--- config.mk ---
export PLATFORM = asap7
export DESIGN_NAME = kronos_fetch
export DESIGN_NICKNAME = d
export VERILOG_FILES = /design/src/rtl/kronos_types.sv /design/src/rtl/kronos_skid_buffer.sv /design/src/rtl/kronos_fetch.sv
export SDC_FILE = /design/constraint.sdc
export NUM_CORES = 1
export LEC_CHECK = 0
export BUFFER_PORTS_ARGS = -buffer_cell BUFx3_ASAP7_75t_R
export CAP_MARGIN = 10
export CORE_MARGIN = 3
export CORE_UTILIZATION = 53
export CORNER = BC
export DETAILED_ROUTE_END_ITERATION = 12
export HOLD_SLACK_MARGIN = 12.0
export PLACE_DENSITY = 0.79
export SLEW_MARGIN = 10
export SYNTH_ARGS = -nofsm -noshare
export SYNTH_HDL_FRONTEND = slang
export SYNTH_SLANG_ARGS = --single-unit
export TNS_END_PERCENT = 1
--- constraint.sdc ---
# times in ps, capacitances in fF
create_clock -name clk -period 240 [get_ports clk]
set_input_delay 12 -clock clk [delete_from_list [all_inputs] [get_ports clk]]
set_output_delay 12 -clock clk [all_outputs]
set_load 3 [all_outputs]
--- src/rtl/kronos_types.sv ---
// rtl/kronos_types.sv - shared Kronos pipeline types and constants
package kronos_types;

    typedef struct packed {
        logic [31:0] pc;
        logic [31:0] ir;
    } pipeIFID_t;

    localparam logic [31:0] ZERO = 32'h0000_0000;
    localparam logic [31:0] FOUR = 32'h0000_0004;

    typedef enum logic [1:0] {
        INIT  = 2'd0,
        FETCH = 2'd1,
        STALL = 2'd2,
        FLUSH = 2'd3
    } fetch_state_e;

    function automatic logic [31:0] word_align(input logic [31:0] a);
        return a & ~32'h0000_0003;
    endfunction

endpackage

--- src/rtl/kronos_skid_buffer.sv ---
// rtl/kronos_skid_buffer.sv - 2-entry FIFO with registered head and flush
module kronos_skid_buffer #(
    parameter type T = logic [63:0]
) (
    input  logic       clk,
    input  logic       rst,
    input  logic       push,
    input  T           push_data,
    input  logic       pop,
    input  logic       flush,
    output logic [1:0] count,
    output T           head
);

    T           entry1;
    logic       do_pop;
    logic [1:0] slot;

    assign do_pop = pop && (count != 2'd0);
    // Slot the incoming word lands in once any same-cycle pop has shifted the buffer
    assign slot   = count - 2'(do_pop);

    always_ff @(posedge clk) begin
        if (rst) begin
            count  <= 2'd0;
            head   <= '0;
            entry1 <= '0;
        end else if (flush) begin
            count <= 2'd0;
        end else begin
            if (do_pop) begin
                head <= entry1;
            end
            if (push) begin
                if (slot == 2'd0) begin
                    head <= push_data;
                end else begin
                    entry1 <= push_data;
                end
            end
            count <= count + 2'(push) - 2'(do_pop);
        end
    end

endmodule

--- src/rtl/kronos_fetch.sv ---
// rtl/kronos_fetch.sv - Kronos instruction-fetch stage with redirect flush
module kronos_fetch
    import kronos_types::*;
#(
    parameter logic [31:0] BOOT_ADDR = 32'h0000_0000
) (
    input  logic        clk,
    input  logic        rst,
    output logic [31:0] instr_addr,
    input  logic [31:0] instr_data,
    output logic        instr_req,
    input  logic        instr_ack,
    output logic [63:0] fetch,
    output logic        fetch_vld,
    input  logic        fetch_rdy,
    input  logic        branch,
    input  logic [31:0] branch_target
);

    fetch_state_e state;
    logic [31:0]  pc_fetch;
    logic [31:0]  pc_inc;
    logic [1:0]   count;
    logic [1:0]   count_next;
    logic         push;
    logic         pop;
    logic         flush;
    pipeIFID_t    head;
    pipeIFID_t    push_data;

    assign fetch_vld  = (count != 2'd0);
    assign fetch      = head;
    assign pop        = fetch_vld && fetch_rdy;
    assign push       = (state == FETCH) && instr_ack && !branch;
    assign flush      = branch && (state != INIT);
    assign pc_inc     = pc_fetch + FOUR;
    assign count_next = count + 2'(push) - 2'(pop);
    assign push_data  = '{pc: pc_fetch, ir: instr_data};

    kronos_skid_buffer #(
        .T(pipeIFID_t)
    ) u_skid (
        .clk      (clk),
        .rst      (rst),
        .push     (push),
        .push_data(push_data),
        .pop      (pop),
        .flush    (flush),
        .count    (count),
        .head     (head)
    );

    always_ff @(posedge clk) begin
        if (rst) begin
            state      <= INIT;
            pc_fetch   <= BOOT_ADDR;
            instr_req  <= 1'b0;
            instr_addr <= word_align(BOOT_ADDR);
        end else begin
            case (state)
                INIT: begin
                    state     <= FETCH;
                    instr_req <= 1'b1;
                    if (branch) begin
                        pc_fetch   <= branch_target;
                        instr_addr <= word_align(branch_target);
                    end else begin
                        instr_addr <= word_align(pc_fetch);
                    end
                end
                FETCH: begin
                    if (branch) begin
                        pc_fetch <= branch_target;
                        if (instr_ack) begin
                            instr_addr <= word_align(branch_target);
                        end else begin
                            // Bus cannot abort: keep the old address until its ack arrives
                            state <= FLUSH;
                        end
                    end else if (instr_ack) begin
                        pc_fetch   <= pc_inc;
                        instr_addr <= word_align(pc_inc);
                        if (count_next == 2'd2) begin
                            state     <= STALL;
                            instr_req <= 1'b0;
                        end
                    end
                end
                STALL: begin
                    if (branch) begin
                        pc_fetch   <= branch_target;
                        instr_addr <= word_align(branch_target);
                        state      <= FETCH;
                        instr_req  <= 1'b1;
                    end else if (pop) begin
                        state     <= FETCH;
                        instr_req <= 1'b1;
                    end
                end
                FLUSH: begin
                    if (branch) begin
                        pc_fetch <= branch_target;
                    end
                    if (instr_ack) begin
                        state      <= FETCH;
                        instr_addr <= word_align(branch ? branch_target : pc_fetch);
                    end
                end
                default: begin
                    state     <= INIT;
                    instr_req <= 1'b0;
                end
            endcase
        end
    end

endmodule

Word-level counts from Yosys, hierarchy flattened:

Index checks and enable logic that the tools add are counted.

* bitwise logic cells: 2
* reduce and logical (&&, ||, !) cells: 18
* mux-type cells: 28
* $add $sub $neg: 5
* eq/ne operators: 14

Operators with widths (count)
* $mux W32: 9
* $mux W64: 3
* $pmux W32 S4: 1
* $pmux W32 S2: 1
* $add A32 B3 Y32 const B: 1
* $mux W2: 7
* $reduce_and A5 Y1: 2
* $ne A3 B3 Y1 const B: 3
* $ne A2 B2 Y1 const B: 4
* $pmux W2 S4: 1
* $eq A2 B2 Y1 const B: 3
* $reduce_and A3 Y1: 2
* $sub A2 B1 Y2: 3
* $logic_and A1 B1 Y1: 5
* $mux W1: 5
* $logic_not A2 Y1: 2
* $ne A2 B1 Y1 const B: 2
* $reduce_bool A2 Y1: 2
* $ne A3 B2 Y1 const B: 1
* $pmux W1 S3: 1
* $reduce_bool A3 Y1: 1
* $reduce_or A3 Y1: 1
* $add A2 B1 Y2: 1
* $eq A2 B1 Y1 const B: 1
* 4 further kinds: 5

* word-level logic and storage cells: 77
* bits in registers: 197

Logic depth before layout (Yosys ltp):

Gate-level depths: netlist of run 1.

* word-level depth: 10
* gate-level depth with buffers: 9
* mapped depth without buffers: 6

Modules after synthesis:

A second synthesis of run 1 with hierarchy kept.

* cells, all modules: 1267
* area, all modules: 157.683 µm²

Modules (own cells, without submodules)
* kronos_skid_buffer: cells an instance 671, area each 85.293 µm², sequential area each 37.908 µm², instances 1
* kronos_fetch: cells an instance 596, area each 72.390 µm², sequential area each 18.954 µm², instances 1

Worst setup path before layout of run 1:

Ideal clock, no wire load.

* path kind: reg2reg
* start: register pc_fetch[6]
* end: register instr_addr[23]
* arrival: 227.0 ps
* data required time: 227.0 ps
* slack: 0.0 ps
* library setup time: 13.0 ps
* cell stages (with the launch flop): 9
* cell sequence: DFFHQNx1 > OR5x1 > BUFx6f > OR3x2 > BUFx6f > OR4x1 > OA211x2 > AOI21x1 > AOI221x1

* longest elaborated chain between the ends: 4

RTL lines
* from (decl): RTL line kronos_fetch.sv:21 `logic [31:0] pc_fetch;`
* from (signal assigned): RTL line kronos_fetch.sv:65 `pc_fetch <= branch_target;`
* from (signal assigned): RTL line kronos_fetch.sv:73 `pc_fetch <= branch_target;`
* from (signal assigned): RTL line kronos_fetch.sv:81 `pc_fetch <= pc_inc;`
* $add A32 B3 Y32: RTL line kronos_fetch.sv:36 `assign pc_inc = pc_fetch + FOUR;`
* $mux W32: RTL line kronos_fetch.sv:80 `end else if (instr_ack) begin`
* $mux W32: RTL line kronos_fetch.sv:72 `if (branch) begin`
* $pmux W32 S4: RTL line kronos_fetch.sv:60 `case (state)`
* to (signal assigned): RTL line kronos_fetch.sv:58 `instr_addr <= word_align(BOOT_ADDR);`
* to (signal assigned): RTL line kronos_fetch.sv:75 `instr_addr <= word_align(branch_target);`
* to (signal assigned): RTL line kronos_fetch.sv:82 `instr_addr <= word_align(pc_inc);`
* to (decl): RTL line kronos_fetch.sv:9 `output logic [31:0] instr_addr,`

No other way between the ends. The select of a mux whose other input is x is not followed.
A chain may end at the register's enable or synchronous reset.

Worst setup path after layout of run 1:

* start: register pc_fetch[5]
* end: register instr_addr[13]

The elaborated chain is that of the path after synthesis.

==> qor.csv, run 1 <==
stage,metric,value,unit
outcome,status,completed,
cts,worst skew pair latency,67,ps
timing,"Slew Viols, Final",0,
critical_path,worst reg2reg path startpoint,pc_fetch[5]$_SDFFE_PP0P_,
synth,Yosys top cell by area,DFFHQNx1,
timing,worst-margin pin slew,257.1,ps
run,# Max-Cap Violations,0,
pwr,Sequential Power Share,41.6,%
floorplanning,Boundary Pins,167,
floorplanning,starting density of the core,54.11,%
cells_and_area,area of the multi-input gates,79.64,um2
global_routing,vias in the first global route,12010,
route,Vias per Instance,7.613,
place,HPWL after DPL,2924,um
cells_and_area,Final nets,1708,
pwr,Clock Power Share,34.9,%
pwr,switching pwr,988.9,uW
global_routing,largest net degree at the start of global routing,126,
floorplanning,Die Area,531.3,um2
pwr,internal power,2352,uW
timing,setup TNS,0,ps
synth,Synth top area share,36.90,%
timing,Slew headroom,19.64,%
synth,Synth Instances,1249,
worst_hold_path,WHS Path Cells,7,
critical_path,cells on worst reg2reg path,8,
timing,final period utilization,96.90,%
timing,f_max,4300,MHz
global_routing,global-route wire length before repair,6523,um
pwr,leakage,0.1317,uW
worst_hold_path,min-delay worst type,input port to register,
timing,final setup skew,6.185,ps
synth,synthesized area per cell,0.1234,um2
synth,most frequent cell after synthesis,DFFHQNx1,
route,antenna-violating nets left,0,
critical_path,Setup CP Type,register to register,
place,routability cong.,0.5886,
route,routed wire length per instance,2.388,um
critical_path,Worst EP required,292,ps
critical_path,"Data arrival, critical path",285,ps
synth,sequential-to-total area share from yosys stat,36.90,%
floorplanning,num rows,62,
cells_and_area,Reg area,56.88,um2
place,number of buffers added on ports,164,
synth,Synth cell types,35,
synth,mapped cell area,154.1,um2
synth,number of synthesized register bits,195,
critical_path,Reg-to-Reg End,instr_addr[13]$_SDFFE_PP0P_,
synth,"Primary FF master, synth",DFFHQNx1,
critical_path,Critical Path Fanout Max,6,
cts,Sink Count,195,
cells_and_area,share of cells above drive strength 1,46.85,%
timing,RSZ-0062 raised after global routing,no,
route,1st-pass router iterations,7,
synth,synthesis warning total,1,
cts,CTS Buffer Depth,2,
cts,CTS buffer count,17,
route,drt first-iter violations,451,
pwr,sw frac,29.60,%
cells_and_area,Area Growth Syn to Fin,27.80,%
floorplanning,height of the chip,23.05,um
timing,fin crit period,232.6,ps
route,vias,13520,
pwr,Overall Power,3341,uW
timing,final setup fails,0,
synth,ys async rst share,0,%
route,final wirelength,4241,um
route,DR DRC count,0,
floorplanning,Die W,23.05,um
worst_hold_path,Worst Hold End,instr_addr[24]$_SDFFE_PP0P_,
timing,Final Hold Viols,0,
pwr,power share of the combinational group,23.5,%
cells_and_area,antenna cells,0,
global_routing,Global Route Usage Sum,9.387,%
pwr,Peak VDD IR,0.007934,V
synth,Synth area leaders,"DFFHQNx1 37%, OA211x2 12%, OR3x1 7.4%, AOI211x1 5.6%, INVx1 5.4%",
pwr,Power Dens Cells,16960,mW/mm2
worst_hold_path,startpoint of the worst hold path,branch_target[24],
cts,"Reg clk slew, reported paths",19,ps
cts,H-tree levels,4,
critical_path,reg2reg setup slack,7,ps
critical_path,Setup crit start kind,register,
floorplanning,CORE AREA,284.7,um2
cts,root buf cell,BUFx4,
synth,most frequent cells after synthesis,"195 x DFFHQNx1, 189 x INVx1, 158 x OA211x2",
global_routing,grt total ovfl,0,
critical_path,endpoint type of the worst setup path,register,
cts,CTS tree,built,
cells_and_area,Fillers,1396,
==> worst max-delay path, stage by stage (launching register included) <==
cell and delay (ps):
DFFHQNx1 45, OR5x1 41, OR3x2 34, BUFx3 19, AOI21x1 10, AOI22x1 12
BUFx2 17, OA211x2 28, AOI211x1 11
==> routing by layer <==
metal / vias to the layer above / wire (um) / track usage (%)
M4: 127 / 674 / 3.712
M5: 4 / 134 / 2.069
M2: 7062 / 1464 / 21.75
M3: 1164 / 1963 / 18.08
M7: - / 1 / 0
M1: 5161 / - / -
M6: 2 / 4 / 0
==> state kept, by name, indices dropped and copies added (netlist names) <==
register       cells
instr_req          1
instr_addr        30
state              2
u_skid.count       2
u_skid.entry1     64
u_skid.head       64
pc_fetch          32
==> layout by cell type (no fill, tap or decap), types with 16 or more instances in the layout <==
master,count
BUFx2,238
BUFx3,231
DFFHQNx1,194
INVx1,188
OA211x2,158
OR3x1,130
AND3x1,94
NAND2x1,65
AOI211x1,49
AO21x1,43
OA21x2,31
BUFx6f,24
AO221x1,21
AND2x2,19
AOI21x1,18
OR4x1,17
NOR2x1,17
BUFx10,16
==> per-stage QoR <==
stage | util [%] | hold WS, ps | worst slack [ps] | cell area (um2) | cells
after floorplan | - | 19.11 | 0.08014 | 154.1 | 1250
after detailed placement | 60.39 | 32.62 | 8.929 | 172.0 | 1504
after CTS | 68.97 | 12.92 | 3.346 | 196.4 | 1770
final | 69.16 | 12.62 | 7.443 | 196.9 | 1776
after global routing | 69.16 | 12.17 | 1.702 | 196.9 | 1776
after global placement | 60.39 | 32.35 | 11.93 | 172.0 | 1504
==> cell type report <==
type	instances	share of cell area [%]
Inverter	189	4.206
Tie cell	2	0.04442
Multi-Input combinational cell	741	40.44
Clock inverter	11	1.303
Timing Repair Buffer	493	20.85
Tap cell	124	1.836
Clock buffer	21	2.436
Sequential cell	195	28.88
==> worst max-delay path by stage <==
stage | start | to | slack [ps] | cells after the start
final | pc_fetch[5]$_SDFFE_PP0P_ | instr_addr[13]$_SDFFE_PP0P_ | 7 | 8
after global routing | pc_fetch[4]$_SDFFE_PP0P_ | pc_fetch[19]$_SDFFE_PP0P_ | 2 | 8
after CTS | pc_fetch[6]$_SDFFE_PP0P_ | instr_addr[13]$_SDFFE_PP0P_ | 3 | 8
after detailed placement | pc_fetch[9]$_SDFFE_PP0P_ | pc_fetch[29]$_SDFFE_PP0P_ | 9 | 6
after global placement | pc_fetch[6]$_SDFFE_PP0P_ | instr_addr[27]$_SDFFE_PP0P_ | 12 | 8
after floorplan | pc_fetch[6]$_SDFFE_PP0P_ | instr_addr[23]$_SDFFE_PP0P_ | 0.08 | 8
==> cell families (layout without fill, tap and decap cells) <==
logic type	Yosys count	after routing	share of synthesized area [%]
buffers and inverters	312	714	11.46
other	1	2	0.02839
xor gates and xnor gates	13	13	1.353
and+or+nand+nor	376	376	21.82
AOI/OAI and AO/OA	349	349	28.18
DFF	195	195	36.90
adders and majority gates	3	3	0.2555
==> power by group through the flow <==
stage	Sequential, uW	Combinational [uW]	Clock [uW]
4_1_cts	1390	781	1170
3_5_place_dp	1430	698	0
3_3_place_gp	1430	695	0
6_report	1390	787	1170
2_1_floorplan	1420	493	0
5_1_grt	1390	819	1200
==> what timing repair did <==
item / in CTS / in global routing
gates resized for setup: 0 / 1
endpoints found under the hold margin: 163 / 11
setup buffers: 0 / 2
endpoints found under the setup margin: 0 / 12
hold buffers: 234 / 4
No activity file was read; power rests on OpenSTA's default activity.
==> run 2: changes to the inputs <==
--- a/config.mk
+++ b/config.mk
@@ -8,7 +8,7 @@
 export BUFFER_PORTS_ARGS = -buffer_cell BUFx3_ASAP7_75t_R
 export CAP_MARGIN = 10
 export CORE_MARGIN = 3
-export CORE_UTILIZATION = 53
+export CORE_UTILIZATION = 56
 export CORNER = BC
 export DETAILED_ROUTE_END_ITERATION = 12
 export HOLD_SLACK_MARGIN = 12.0
==> constraint.sdc (replaced) <==
# times in ps, capacitances in fF
create_clock -name clk -period 290 [get_ports clk]
set_input_delay 14.5 -clock clk [delete_from_list [all_inputs] [get_ports clk]]
set_output_delay 14.5 -clock clk [all_outputs]
set_load 3 [all_outputs]
==> qor.csv, run 2 (same netlist as run 1, synthesis figures left out) <==
stage,metric,value,unit
route,1st-pass router iterations,4,
timing,final period utilization,92.94,%
critical_path,Worst EP required,352,ps
critical_path,crit-path leading delay family,simple AND/OR/NAND/NOR gates,
timing,"Slew Viols, Final",0,
critical_path,buffer and inverter count on the worst path,2,
cells_and_area,Regs by FF count,"u_skid.entry1 (64), u_skid.head (64), pc_fetch (32)",
critical_path,crit-path max cell delay,58,ps
global_routing,M3 Usage GRT,18.17,%
route,routed wire length per instance,2.441,um
critical_path,endpoint type of the worst setup path,register,
cells_and_area,fin util,71.07,%
critical_path,Setup CP Type,register to register,
route,Vias per Instance,7.817,
route,vias,13340,
cts,worst skew pair latency,65,ps
critical_path,"Data arrival, critical path",332,ps
timing,fin crit period,269.5,ps
floorplanning,starting density of the core,57.56,%
cells_and_area,Final nets,1642,
cells_and_area,Layout Cells excl Fill,1706,
timing,f_max,3710,MHz
global_routing,Global Route Usage Sum,9.439,%
route,final wirelength,4164,um
cells_and_area,post-route design area,190.3,um2
timing,final setup skew,5.766,ps
global_routing,global-route wire length before repair,6313,um
global_routing,grt total ovfl,0,
cts,CTS tree,built,
place,number of buffers added on ports,164,
global_routing,M2 Usage GRT,21.95,%
cells_and_area,"commonest non-fill, non-tap cells in the layout","222 x BUFx2, 196 x BUFx3, 195 x DFFHQNx1",
run,# Max-Cap Violations,0,
critical_path,"Slowest-stage cell, CP",DFFHQNx1,
cells_and_area,share of cells above drive strength 1,44.45,%
pwr,Peak VDD IR,0.008236,V
pwr,leakage,0.1232,uW
cts,post-CTS resize count,0,
floorplanning,Die Area,510.2,um2
timing,RSZ-0062 raised after global routing,no,
floorplanning,Boundary Pins,167,
timing,worst-margin pin slew,193.5,ps
outcome,status,completed,
critical_path,"Critical Path, Cell by Cell",OR4x1 > OR3x2 > OR4x1 > OA211x2 > AOI21x1 > BUFx2 > AOI221x1 > BUFx2,
timing,Final Hold Viols,0,
place,HPWL after DPL,2808,um
place,Cells after DPL,1452,
cells_and_area,antenna cells,0,
cells_and_area,area of the multi-input gates,79.52,um2
floorplanning,height of the chip,22.59,um
cts,"Reg clk slew, reported paths",17,ps
cts,root buf cell,BUFx4,
cts,CTS buffer count,17,
global_routing,largest net degree at the start of global routing,71,
floorplanning,Die W,22.59,um
route,antenna-violating nets left,0,
place,Post-DP Area,166.7,um2
global_routing,M4 usage,3.820,%
cells_and_area,"commonest non-fill, non-tap cell in the layout",BUFx2,
route,drt first-iter violations,496,
cells_and_area,Fillers,1359,
critical_path,Critical Path Fanout Max,13,
floorplanning,num rows,60,
floorplanning,CORE AREA,267.7,um2
critical_path,Setup crit start kind,register,
timing,final setup fails,0,
cells_and_area,Area Growth Syn to Fin,23.48,%
cells_and_area,Reg area,56.86,um2
timing,setup TNS,0,ps
timing,worst hold slack,11.48,ps
pwr,Power Dens Cells,14420,mW/mm2
cts,Sink Count,195,
timing,Slew headroom,39.52,%
worst_hold_path,min-delay worst type,input port to register,
global_routing,grt peak-use layer,M2,
cts,CTS Buffer Depth,2,
cts,H-tree levels,4,
place,routability cong.,0.5724,
route,DR DRC count,0,
global_routing,vias in the first global route,11600,
## run 2: per-layer routing
metal,routed length (um),share of wire (%),vias to the layer above
M2,1474,35,7078
M6,0,0,0
M1,-,-,5029
M4,634,15,110
M3,1931,46,1119
M7,0,0,-
M5,124,3.0,0
## run 2: cell type report
class                   count  share of cell area (%)
well taps                 120                   1.839
repair buffers            427                   18.21
multi-input cells         741                   41.80
clock buffers              23                   2.767
inverters                 189                   4.353
flip-flops and latches    195                   29.89
tie cells                   2                 0.04598
clock inverters             9                   1.104
## run 2: power breakdown
group          internal, uW  leakage (uW)  switching [uW]  total [uW]
Clock                   546       0.00600             432         978
Combinational           301        0.0854             304         605
Sequential             1110        0.0318            55.0        1160
## run 2: worst min-delay path, cell delays in order
cell and delay [ps]:
BUFx2 10, BUFx3 12, BUFx2 13, BUFx6f 23
AOI211x1 13
## run 2: path summary, 6_finish.rpt
path	from	to	slack, ps	depth (start not counted)
worst max-delay path	pc_fetch[12]$_SDFFE_PP0P_	instr_addr[23]$_SDFFE_PP0P_	20	8
worst min-delay path	rst	u_skid.head[42]$_SDFFE_PP0N_	11	5
worst max register to register	pc_fetch[12]$_SDFFE_PP0P_	instr_addr[23]$_SDFFE_PP0P_	20	8
worst min register to register	u_skid.head[60]$_SDFFE_PP0N_	u_skid.head[60]$_SDFFE_PP0N_	40	1
## run 2: per-stage QoR
stage	power [uW]	setup WS, ps
3_3_place_gp	1731	44.01
3_5_place_dp	1734	41.08
4_1_cts	2742	26.23
5_1_grt	2802	16.57
2_1_floorplan	1584	49.97
6_report	2743	20.47
## run 2: repair_timing
| item | CTS | global route |
|---|---|---|
| hold buffers | 215 | 7 |
| endpoints found under the hold margin | 163 | 7 |
| setup buffers | 0 | 0 |
==> run 3: changes to the inputs <==
==> constraint.sdc (replaced) <==
# times in ps, capacitances in fF
create_clock -name clk -period 300 [get_ports clk]
set_input_delay 15 -clock clk [delete_from_list [all_inputs] [get_ports clk]]
set_output_delay 15 -clock clk [all_outputs]
set_load 3 [all_outputs]
==> qor.csv, run 3 (same netlist as run 1, synthesis figures left out) <==
stage,metric,value,unit
outcome,status,"complete, but fails checks",
outcome,violated checks,negative setup slack,
route,vias,13090,
cells_and_area,share of cells above drive strength 1,43.81,%
floorplanning,Die Area,510.2,um2
worst_hold_path,Worst Hold End,instr_addr[25]$_SDFFE_PP0P_,
route,routed wire length per instance,2.432,um
route,M4 routed WL,602,um
place,HPWL after DPL,2751,um
timing,final setup fails,23,
worst_hold_path,min-delay worst type,input port to register,
critical_path,critical path startpoint,u_skid.count[0]$_SDFF_PP0_,
route,antenna-violating nets left,0,
route,Vias per Instance,7.757,
cells_and_area,"commonest non-fill, non-tap cells in the layout","213 x BUFx2, 195 x DFFHQNx1, 188 x INVx1",
global_routing,global-route wire length before repair,6254,um
timing,RSZ-0062 raised after global routing,no,
pwr,leakage,0.1217,uW
run,# Max-Cap Violations,0,
cts,post-CTS resize count,0,
floorplanning,num rows,60,
critical_path,cells on worst reg2reg path,8,
place,routability cong.,0.5776,
pwr,Power Dens Cells,13850,mW/mm2
cts,root buf cell,BUFx4,
cells_and_area,antenna cells,0,
floorplanning,CORE AREA,267.7,um2
worst_hold_path,startpoint of the worst hold path,branch_target[25],
floorplanning,Boundary Pins,167,
route,wl on M2,1469,um
cells_and_area,Regs by FF count,"u_skid.entry1 (64), u_skid.head (64), pc_fetch (32)",
global_routing,vias in the first global route,11520,
route,M3 wire length,1930,um
critical_path,Setup CP Type,register to register,
timing,final setup skew,5.691,ps
cts,CTS buffer count,17,
place,number of buffers added on ports,164,
global_routing,largest net degree at the start of global routing,88,
timing,setup TNS,-204.0,ps
cts,CTS tree,built,
route,1st-pass router iterations,4,
cells_and_area,Area Growth Syn to Fin,22.46,%
pwr,Peak VDD IR,0.006584,V
route,final wirelength,4106,um
critical_path,Critical Path Fanout Max,67,
global_routing,Global Route Usage Sum,9.335,%
critical_path,endpoint type of the worst setup path,register,
critical_path,reg2reg setup slack,-13,ps
cts,CTS Buffer Depth,2,
cells_and_area,fin util,70.49,%
cts,"Reg clk slew, reported paths",17,ps
critical_path,Setup crit start kind,register,
floorplanning,height of the chip,22.59,um
cts,Sink Count,195,
timing,final period utilization,104.2,%
route,drt first-iter violations,470,
timing,Final Hold Viols,0,
timing,worst-margin pin slew,192.3,ps
critical_path,Reg-to-Reg End,u_skid.head[14]$_SDFFE_PP0N_,
global_routing,grt total ovfl,0,
timing,"Slew Viols, Final",0,
timing,Slew headroom,39.91,%
timing,worst hold slack,13.31,ps
cells_and_area,Final nets,1624,
worst_hold_path,WHS Path Cells,5,
critical_path,worst reg2reg path startpoint,u_skid.count[0]$_SDFF_PP0_,
critical_path,"Data arrival, critical path",373,ps
cts,H-tree levels,4,
route,DR DRC count,0,
cells_and_area,"commonest non-fill, non-tap cell in the layout",BUFx2,
floorplanning,starting density of the core,57.56,%
timing,worst setup margin,-12.62,ps
critical_path,Worst EP required,360,ps
floorplanning,Die W,22.59,um
timing,fin crit period,312.6,ps
timing,f_max,3199,MHz
cts,worst skew pair latency,65,ps
==> run 3: final cells by class <==
cell class | instances | area, um2
fillers | 1319 | 78.99
clock inverters | 10 | 2.187
inverters | 189 | 8.281
tie cells | 2 | 0.08748
multi-input cells | 741 | 79.52
clock buffers | 22 | 4.943
flip-flops and latches | 195 | 56.86
well taps | 120 | 3.499
repair buffers | 409 | 33.32
==> run 3: where the power goes <==
part	total (uW)	internal (uW)	switching [uW]
registers	1130	1070	57.5
logic	571	285	286
clock network	915	500	415
==> run 3: metrics by stage <==
stage / power, uW / area [um2] / std cells / setup slack [ps]
after global placement: 1669 / 166.0 / 1443 / 43.37
after floorplan: 1531 / 154.1 / 1250 / 59.97
final: 2613 / 188.7 / 1688 / -12.62
after global routing: 2673 / 188.7 / 1688 / 7.552
after CTS: 2611 / 188.0 / 1679 / 30.23
after detailed placement: 1671 / 166.0 / 1443 / 37.97
==> run 3: worst max path at each step <==
| stage | endpoint |
|---|---|
| final | u_skid.head[14]$_SDFFE_PP0N_ |
| after global routing | u_skid.head[13]$_SDFFE_PP0N_ |
| after CTS | instr_addr[23]$_SDFFE_PP0P_ |
| after detailed placement | u_skid.head[9]$_SDFFE_PP0N_ |
| after global placement | u_skid.head[12]$_SDFFE_PP0N_ |
| after floorplan | instr_addr[23]$_SDFFE_PP0P_ |
==> run 3: critical path, cell delays in order, from the launching register on <==
cell and delay (ps):
DFFHQNx1 58, NOR2x1 22, NOR2x1 14, BUFx6f 22, NAND2x1 21, BUFx6f 26
AND3x1 28, OR3x1 20, OA211x2 25
==> run 3: per-layer routing <==
layer / vias up / global-route usage [%] / share of wire (%)
M3: 1061 / 18.15 / 47
M6: 0 / 0 / 0
M7: - / 0 / 0
M1: 4993 / - / -
M4: 99 / 3.577 / 15
M2: 6941 / 21.89 / 36
M5: 0 / 1.751 / 2.5
==> run 3: repair_timing <==
item	in CTS	in global routing
hold buffers	204	9
setup endpoints to repair	0	0
endpoints found under the hold margin	161	9
setup buffers	0	0
